### src/rtl/mc_datapath_gen.sv
// Parametrised multicycle ARM-subset datapath with a MemReady stall input.
// Define MC_DP_MUL_EN to build the iterative shift-add multiplier and the MulHi register.
module mc_datapath_gen #(
    parameter int WIDTH = 32,
    parameter int NREGS = 16,
    parameter int AW    = $clog2(NREGS)
) (
    input  logic             clk,
    input  logic             reset,
    output logic [WIDTH-1:0] Adr,
    output logic [WIDTH-1:0] WriteData,
    input  logic [WIDTH-1:0] ReadData,
    input  logic             MemReady,
    output logic [31:0]      Instr,
    output logic [3:0]       ALUFlags,
    input  logic             PCWrite,
    input  logic             RegWrite,
    input  logic             IRWrite,
    input  logic             AdrSrc,
    input  logic [1:0]       RegSrc,
    input  logic             ALUSrcA,
    input  logic [1:0]       ALUSrcB,
    input  logic [1:0]       ResultSrc,
    input  logic [1:0]       ImmSrc,
    input  logic [3:0]       ALUControl,
    input  logic             MulStart,
    output logic             MulBusy,
    output logic             MulDone
);
    localparam logic [AW-1:0] PC_IDX = AW'(NREGS - 1);

    logic [WIDTH-1:0] pc_q, data_q, a_q, wd_q, alu_out_q, alu_out_d;
    logic [31:0]      instr_q;
    logic [WIDTH-1:0] rf_q [NREGS];
    logic [WIDTH-1:0] rd1, rd2, src_a, src_b, src_b_eff, ext_imm, alu_result, result, mul_hi;
    logic [WIDTH:0]   sum_full;
    logic [AW-1:0]    ra1, ra2, wa;
    logic             sub_op, logic_op;

    assign ra1 = RegSrc[0] ? PC_IDX : AW'(instr_q[19:16]);
    assign ra2 = RegSrc[1] ? AW'(instr_q[15:12]) : AW'(instr_q[3:0]);
    assign wa  = AW'(instr_q[15:12]);
    // The PC alias reads Result so that decode sees PC+8 without a real register.
    assign rd1 = (ra1 == PC_IDX) ? result : rf_q[ra1];
    assign rd2 = (ra2 == PC_IDX) ? result : rf_q[ra2];

    always_comb begin
        ext_imm = '0;
        case (ImmSrc)
            2'b00:   ext_imm = {{(WIDTH-8){1'b0}}, instr_q[7:0]};
            2'b01:   ext_imm = {{(WIDTH-12){1'b0}}, instr_q[11:0]};
            2'b10:   ext_imm = {{(WIDTH-26){instr_q[23]}}, instr_q[23:0], 2'b00};
            default: ext_imm = '0;
        endcase
    end

    always_comb begin
        src_b = '0;
        case (ALUSrcB)
            2'b00:   src_b = wd_q;
            2'b01:   src_b = ext_imm;
            2'b10:   src_b = WIDTH'(4);
            default: src_b = '0;
        endcase
    end
    assign src_a = ALUSrcA ? pc_q : a_q;

    // Subtraction is A + ~B + 1 so the adder carry-out is directly NOT borrow.
    assign sub_op    = (ALUControl == 4'b0001);
    assign logic_op  = (ALUControl >= 4'b0010) && (ALUControl <= 4'b0101);
    assign src_b_eff = sub_op ? ~src_b : src_b;
    assign sum_full  = {1'b0, src_a} + {1'b0, src_b_eff} + {{WIDTH{1'b0}}, sub_op};

    always_comb begin
        alu_result = sum_full[WIDTH-1:0];
        case (ALUControl)
            4'b0010: alu_result = src_a & src_b;
            4'b0011: alu_result = src_a | src_b;
            4'b0100: alu_result = src_a ^ src_b;
            4'b0101: alu_result = src_b;
            default: alu_result = sum_full[WIDTH-1:0];
        endcase
    end

    assign ALUFlags[3] = alu_result[WIDTH-1];
    assign ALUFlags[2] = (alu_result == '0);
    assign ALUFlags[1] = logic_op ? 1'b0 : sum_full[WIDTH];
    assign ALUFlags[0] = logic_op ? 1'b0 :
                         (src_a[WIDTH-1] == src_b_eff[WIDTH-1]) && (sum_full[WIDTH-1] != src_a[WIDTH-1]);

    always_comb begin
        result = alu_out_q;
        case (ResultSrc)
            2'b00:   result = alu_out_q;
            2'b01:   result = data_q;
            2'b10:   result = alu_result;
            default: result = mul_hi;
        endcase
    end

    assign Adr       = AdrSrc ? result : pc_q;
    assign WriteData = wd_q;
    assign Instr     = instr_q;

`ifdef MC_DP_MUL_EN
    localparam int CW = $clog2(WIDTH + 1);

    logic [2*WIDTH-1:0] mul_mcand_q, mul_acc_q, mul_sum;
    logic [WIDTH-1:0]   mul_mplier_q, mul_hi_q;
    logic [CW-1:0]      mul_cnt_q;
    logic               mul_busy_q, mul_done_q, mul_last;

    assign mul_sum  = mul_acc_q + (mul_mplier_q[0] ? mul_mcand_q : '0);
    assign mul_last = mul_busy_q && MemReady && (mul_cnt_q == CW'(1));
    assign mul_hi   = mul_hi_q;
    assign MulBusy  = mul_busy_q;
    assign MulDone  = mul_done_q;
    assign alu_out_d = mul_last   ? mul_sum[WIDTH-1:0] :
                       mul_busy_q ? alu_out_q : alu_result;

    // A start is accepted only when neither iterating nor presenting the done pulse.
    always_ff @(posedge clk or posedge reset) begin
        if (reset) begin
            mul_mcand_q  <= '0;
            mul_acc_q    <= '0;
            mul_mplier_q <= '0;
            mul_hi_q     <= '0;
            mul_cnt_q    <= '0;
            mul_busy_q   <= 1'b0;
            mul_done_q   <= 1'b0;
        end else begin
            mul_done_q <= mul_last;
            if (MemReady) begin
                if (mul_busy_q) begin
                    mul_acc_q    <= mul_sum;
                    mul_mcand_q  <= mul_mcand_q << 1;
                    mul_mplier_q <= mul_mplier_q >> 1;
                    mul_cnt_q    <= mul_cnt_q - CW'(1);
                    if (mul_last) begin
                        mul_busy_q <= 1'b0;
                        mul_hi_q   <= mul_sum[2*WIDTH-1:WIDTH];
                    end
                end else if (MulStart && !mul_done_q) begin
                    mul_mcand_q  <= {{WIDTH{1'b0}}, src_a};
                    mul_mplier_q <= src_b;
                    mul_acc_q    <= '0;
                    mul_cnt_q    <= CW'(WIDTH);
                    mul_busy_q   <= 1'b1;
                end
            end
        end
    end
`else
    logic unused_mul_start;

    assign unused_mul_start = MulStart;
    assign mul_hi    = '0;
    assign MulBusy   = 1'b0;
    assign MulDone   = 1'b0;
    assign alu_out_d = alu_result;
`endif

    always_ff @(posedge clk) begin
        if (RegWrite && MemReady && (wa != PC_IDX)) rf_q[wa] <= result;
    end

    always_ff @(posedge clk or posedge reset) begin
        if (reset) begin
            pc_q      <= '0;
            instr_q   <= '0;
            data_q    <= '0;
            a_q       <= '0;
            wd_q      <= '0;
            alu_out_q <= '0;
        end else if (MemReady) begin
            data_q    <= ReadData;
            a_q       <= rd1;
            wd_q      <= rd2;
            alu_out_q <= alu_out_d;
            if (PCWrite) pc_q <= result;
            if (IRWrite) instr_q <= ReadData[31:0];
        end
    end
endmodule

### config.mk
export PLATFORM = ihp-sg13g2
export DESIGN_NAME = mc_datapath_gen
export DESIGN_NICKNAME = d
export VERILOG_FILES = /design/src/rtl/mc_datapath_gen.sv
export SDC_FILE = /design/constraint.sdc
export NUM_CORES = 2
export LEC_CHECK = 0
export BUFFER_PORTS_ARGS = -buffer_cell sg13g2_buf_2
export CAP_MARGIN = 20
export CORE_UTILIZATION = 35
export DETAILED_ROUTE_END_ITERATION = 12
export PLACE_DENSITY = 0.62
export SLEW_MARGIN = 20
export SYNTH_ARGS = -nofsm -noshare
export SYNTH_HDL_FRONTEND = slang
export SYNTH_SLANG_ARGS = --single-unit
### constraint.sdc
create_clock -name clk -period 5.4 [get_ports clk]
set_clock_uncertainty 0.2 [all_clocks]
set_input_delay 0.54 -clock clk [delete_from_list [all_inputs] [get_ports clk]]
set_output_delay 0.54 -clock clk [all_outputs]
set_load 0.01 [all_outputs]
; After elaboration in Yosys (flattened, before gate mapping)
; Memory sizes are Yosys's and may differ from the RTL's.
; Cells that the tools add are included.
[op_classes]
muxes = 15
reduce_logical = 10
add_sub_neg = 2
magnitude_cmp = 2
n_eq_ne = 16
n_bitwise = 4
[op_table]
columns = op, n
row1 = one-hot mux 32 bit (3 select lines), 3
row2 = 2-to-1 mux 32 bit, 5
row3 = one-hot mux 32 bit (4 select lines), 1
row4 = adder 32 x 32 -> 33 bit, 1
row5 = adder 33 x 1 -> 33 bit, 1
row6 = bitwise AND 32 bit, 1
row7 = logical NOT 32 bit, 1
row8 = inverter 32 bit, 1
row9 = OR 32 bit, 1
row10 = XOR 32 bit, 1
row11 = == test 4 x 2 -> 1 bit (second input constant), 2
row12 = == test 4 x 3 -> 1 bit (second input constant), 2
row13 = == test 4 bit (second input constant), 2
row14 = 2-to-1 mux 4 bit, 2
row15 = == test 2 x 1 -> 1 bit (second input constant), 3
row16 = == test 2 bit (second input constant), 3
row17 = logical NOT 2 bit, 3
row18 = == test 4 x 1 -> 1 bit (second input constant), 1
row19 = greater-or-equal comparator 4 x 2 -> 1 bit (second input constant), 1
row20 = <= comparator 4 x 3 -> 1 bit (second input constant), 1
row21 = logical AND 1 bit, 4
row22 = 2-to-1 mux 1 bit, 4
row23 = inequality test 4 bit (second input constant), 1
row24 = AND reduction 2 bit, 2
row25 = 2 further kinds, 2
[word_totals]
ram_bits = 512
n_memories = 1
register_bits = 192
word_cells = 56
input_bits = 53
[mem_list]
columns = memory, words, width, rd, rd_ports_with_merged_regs, wr, line_no
row1 = rf_q, 16, 32, 2, 0, 1, 34  ; logic [WIDTH-1:0] rf_q [NREGS];

; Longest topological paths before layout
[logic_depth]
word_depth = 10
ltp_mapped = 26
depth_no_buf = 16

; Worst setup path before layout
; OpenSTA, ideal clock, no wires.
[synth_timing]
path_type = input -> output
startpoint = in ALUSrcA
endpoint = out ALUFlags[2]
arrival_ps = 2939
setup_slack_ps = 1721
stages = 21
path_cell_list = buf_2 > mux2_1 > buf_4 > a21o_1 > a221oi_1 > or3_1 > buf_1 > a221oi_1 > buf_2 > o21ai_1 > buf_4 > or2_1 > a221oi_1 > o21ai_1 > buf_4 > o21ai_1 > a221oi_1 > nand2_2 > nor4_2 > nand4_1 > nor4_2
[synth_between]
elab_chain_cells = 5
elab_cells_between_ends = 8
cone_classes = add/sub: 2 / mux: 2 / bitwise: 3 / reduce/logical: 1
[synth_rtl]
columns = element, line_no
row1 = start: declaration, 21  ; input logic ALUSrcA,
row2 = 2-to-1 mux 32 bit (*), 66  ; assign src_a = ALUSrcA ? pc_q : a_q;
row3 = adder 32 x 32 -> 33 bit, 72  ; assign sum_full = {1'b0, src_a} + {1'b0, src_b_eff} + {{WIDTH{1'b0}}, sub_op};
row4 = adder 33 x 1 -> 33 bit, 72
row5 = one-hot mux 32 bit (4 select lines) (*), 76  ; case (ALUControl)
row6 = logical NOT 32 bit (*), 86  ; assign ALUFlags[2] = (alu_result == '0);
row7 = end: declaration, 15  ; output logic [3:0] ALUFlags,
; Mark *: on every way between the ends. The rest lies on a longest branch, timed or not.

; Final worst setup path
[layout_timing]
startpoint = in ImmSrc[0]
endpoint = out ALUFlags[2]
[layout_between]
elab_chain_cells = 9
elab_cells_between_ends = 14
cone_classes = add/sub: 2 / eq/ne: 2 / mux: 4 / bitwise: 4 / reduce/logical: 2
[layout_rtl]
columns = element, line_no
row1 = start: declaration, 24  ; input logic [1:0] ImmSrc,
row2 = "== test 2 bit, or another cell as far along", 49  ; case (ImmSrc)
row3 = one-hot mux 32 bit (3 select lines) (*), 49
row4 = one-hot mux 32 bit (3 select lines) (*), 59  ; case (ALUSrcB)
row5 = inverter 32 bit, 71  ; assign src_b_eff = sub_op ? ~src_b : src_b;
row6 = 2-to-1 mux 32 bit, 71
row7 = adder 32 x 32 -> 33 bit, 72
row8 = adder 33 x 1 -> 33 bit, 72
row9 = one-hot mux 32 bit (4 select lines) (*), 76
row10 = logical NOT 32 bit (*), 86
; Marks and branches as above.

==> results.py <==
metrics = {
    "detailed_routing": {
        "ant_nets": 0,
        "wl_per_cell_um": 36.06,
        "drt-initial-drc-count": 2834,
        "finalWirelength_um": 194300,
        "vias_per_cell": 6.807,
        "drc": 0,
        "dr.pass1.iters": 5,
        "vias": 36680,
    },
    "power": {
        "p_comb_frac": 0.263,
        "p_seq_frac": 0.516,
        "p_clk_frac": 0.221,
        "ir_drop_uv": 6767,
        "total_leakage_power_nw": 8395,
        "intPower_mw": 15.22,
        "power.density_cell_area_nw_per_um2": 248.7,
        "p_sw_mw": 5.711,
        "switching_share": 0.2728,
    },
    "finish": {
        "diodes": 0,
        "final_cell_mix": "a21oi_1 (801), nor2_1 (673), dfrbpq_1 (672), buf_1 (580), tiehi (480)",
        "fin_nets": 5432,
        "final_common_cell": "a21oi_1",
        "layout-drive-gt1-share": 0.05289,
        "area_growth_pct": 12.59,
        "fin_area_um2": 84200,
        "utilization": 0.3987,
    },
    "timing": {
        "fin_crit_sh": 0.9339,
        "finalSetupTns_ns": 0,
        "max_freq_mhz": 198.3,
        "worst_pin_slew_ns": 1.206,
        "drv_fanout": 1,
        "rsz0062_at_grt": "false",
        "hold_viol": 0,
        "slew_headroom": 0.5191,
        "setup-violations-final": 0,
        "layout_min_cycle_time_ns": 5.043,
        "maxSlewViolCount": 0,
    },
    "job": {
        "drv_cap": 0,
    },
    "worst_setup_path": {
        "cp_slowest_cell": "a221oi_1",
        "cp.required_ns": 4.66,
        "end_kind": "primary output",
        "critPathMaxStageDelay_ns": 0.43,
        "worst-path-buf-inv": 2,
        "worst_ep_arrival_time_ns": 4.30,
        "cp_top_family": "compound AO/OA/AOI/OAI gates",
        "worstSetupPathType": "in -> out",
        "cp_common_cell": "o21ai_1",
        "start_kind": "input port",
        "crit_chain": "buf_2 > nand2b_1 > o21ai_1 > a22oi_1 > xnor2_1 > or3_1 > o21ai_1 > nand3_1 > or2_1 > a221oi_1 > o21ai_1 > a221oi_1 > nand2_2 > nor4_2 > nand4_1 > nor4_2 > buf_2",
        "path_max_fanout": 8,
    },
    "worst_hold_path": {
        "hp-class": "reg -> reg",
    },
    "clock_tree": {
        "htreeDepth": 4,
        "insertion_delay_ns": 0.36,
        "cts_hold_buffers": 0,
        "clockBufferDepth": 3,
        "root_buffer": "buf_16",
        "cts_sinks": 672,
        "clkSlewWorstSetupHoldPaths_ns": 0.02,
        "postCtsResizedCells": 0,
        "tritoncts": "built",
        "postCtsSetupBuffers": 0,
        "cts_made_buffers": 101,
    },
    "place": {
        "port-buffer-count": 151,
        "placed_cell_area_um2": 79080,
        "place.gp.congestion": 0.5212,
        "dp_hpwl_um": 154600,
    },
    "run_status": {
        "status": "complete, but fails checks",
        "violations": "max-fanout violations",
    },
    "floorplanning": {
        "die_x_um": 497.2,
        "core-area_um2": 211200,
        "taps": 0,
        "ios": 155,
        "rows": 121,
        "die_y_um": 497.2,
        "fp.dieArea_um2": 247300,
        "start_util": 0.3541,
    },
    "grt": {
        "grt_first_pass_wirelength_um": 281900,
        "grt_start_max_net_pins": 17,
        "antenna_found_initial": 1,
        "grt_pass1_vias": 36120,
        "grt-ovfl-total": 0,
        "track_usage": 0.09862,
    },
    "synth": {
        "synth_flop_cell": "dfrbpq_1",
        "syn_area_per_cell_um2": 16.17,
        "ys_warn_count": 2,
        "synth_area_um2": 74780,
        "synth_cell_type_count": 41,
        "netlist_instances": 4626,
        "ys_ff_latch": 672,
        "synth.yosys.seq_area_share": 0.4402,
    },
}
worst paths after layout:
check,slack [ns],cells past startpoint,end,start
max,0.36,17,ALUFlags[2],ImmSrc[0]
min in group asynchronous,0.36,2,Instr[27]$_DFFE_PP0P_,reset
max in group asynchronous,3.41,7,WriteData[15]$_DFFE_PP0P_,reset
max reg2reg,0.96,18,rf_q[1][25]$_DFFE_PP_,Instr[0]$_DFFE_PP0P_
min,0.09,2,a_q[18]$_DFFE_PP0P_,a_q[18]$_DFFE_PP0P_
min reg2reg,0.09,2,a_q[18]$_DFFE_PP0P_,a_q[18]$_DFFE_PP0P_
final cells by class:
type	count	area, um2
clock buffer	113	5126
fill	13020	127000
inverter	58	330.2
multi-input combinational	3326	36680
sequential	672	32920
tie	482	3498
timing repair buffer	738	5643
metal layers:
layer / global-route usage / vias up / wire, um
Metal5: 0 / - / 156
Metal4: 0.004872 / 28 / 9810
Metal3: 0.1692 / 1266 / 91560
Metal2: 0.2252 / 17420 / 92810
Metal1: - / 17970 / -
cells in the mapped netlist (17+ instances only):
| master | number | area [um2] |
|---|---|---|
| inv_1 | 56 | 304.8 |
| a21oi_1 | 801 | 7267 |
| buf_2 | 75 | 680.4 |
| buf_1 | 439 | 3186 |
| nor2b_1 | 49 | 444.5 |
| xnor2_1 | 75 | 1089 |
| and2_1 | 36 | 326.6 |
| dfrbpq_1 | 672 | 32920 |
| nand2_1 | 192 | 1393 |
| and3_1 | 17 | 215.9 |
| nand3_1 | 69 | 626.0 |
| mux2_1 | 308 | 5588 |
| a21o_1 | 44 | 558.8 |
| nor2_1 | 673 | 4884 |
| a221oi_1 | 131 | 1901 |
| nand2b_1 | 150 | 1361 |
| buf_4 | 36 | 522.5 |
| o21ai_1 | 399 | 3620 |
| buf_8 | 17 | 401.0 |
| mux4_1 | 119 | 4534 |
| or2_1 | 38 | 344.7 |
| nor3_1 | 47 | 426.4 |
| a22oi_1 | 108 | 1172 |
flip-flops by register name, summed over array words and instances (netlist names):
register / flops
rf_q: 480
alu_out_q: 32
data_q: 32
Instr: 32
WriteData: 32
a_q: 32
pc_q: 32
through the flow:
step / instances / hold WS (ns) / power (mW) / setup slack, ns
floorplan: 5106 / 0.06710 / 14.50 / 1.195
global placement: 5276 / 0.08329 / 16.09 / 0.4490
detailed placement: 5276 / 0.08677 / 16.25 / 0.4664
CTS: 5389 / 0.07208 / 20.87 / 0.4322
global route: 5389 / 0.06647 / 21.86 / 0.06957
finish: 5389 / 0.09099 / 20.94 / 0.3569
cell families (layout without fill, tap and decap cells):
logic type	after synthesis	after routing	synth area share
simple gates	1329	1329	0.1441
xor+xnor	83	83	0.01611
flops	672	672	0.4402
mux	427	427	0.1354
compound gates	1487	1487	0.1949
buf+inv	626	909	0.06908
other cells	2	482	0.0001941
power by group through the flow:
stage | Clock [mW] | Combinational [mW] | Sequential, mW
global route | 4.81 | 6.05 | 11.0
CTS | 4.62 | 5.45 | 10.8
floorplan | 0 | 4.08 | 10.4
global placement | 0 | 5.31 | 10.8
finish | 4.63 | 5.50 | 10.8
detailed placement | 0 | 5.41 | 10.8
worst reg2reg max path: cells and delay by family, from the launching register on:
kind                   cells  stage delay, ns
flip-flops                 1            0.30
XOR/XNOR                   1            0.07
buffers and inverters      2            0.53
AO/OA/AOI/OAI             11            2.64
AND/OR/NAND/NOR            4            0.55
Note: power is estimated with default switching activity, not from simulation.
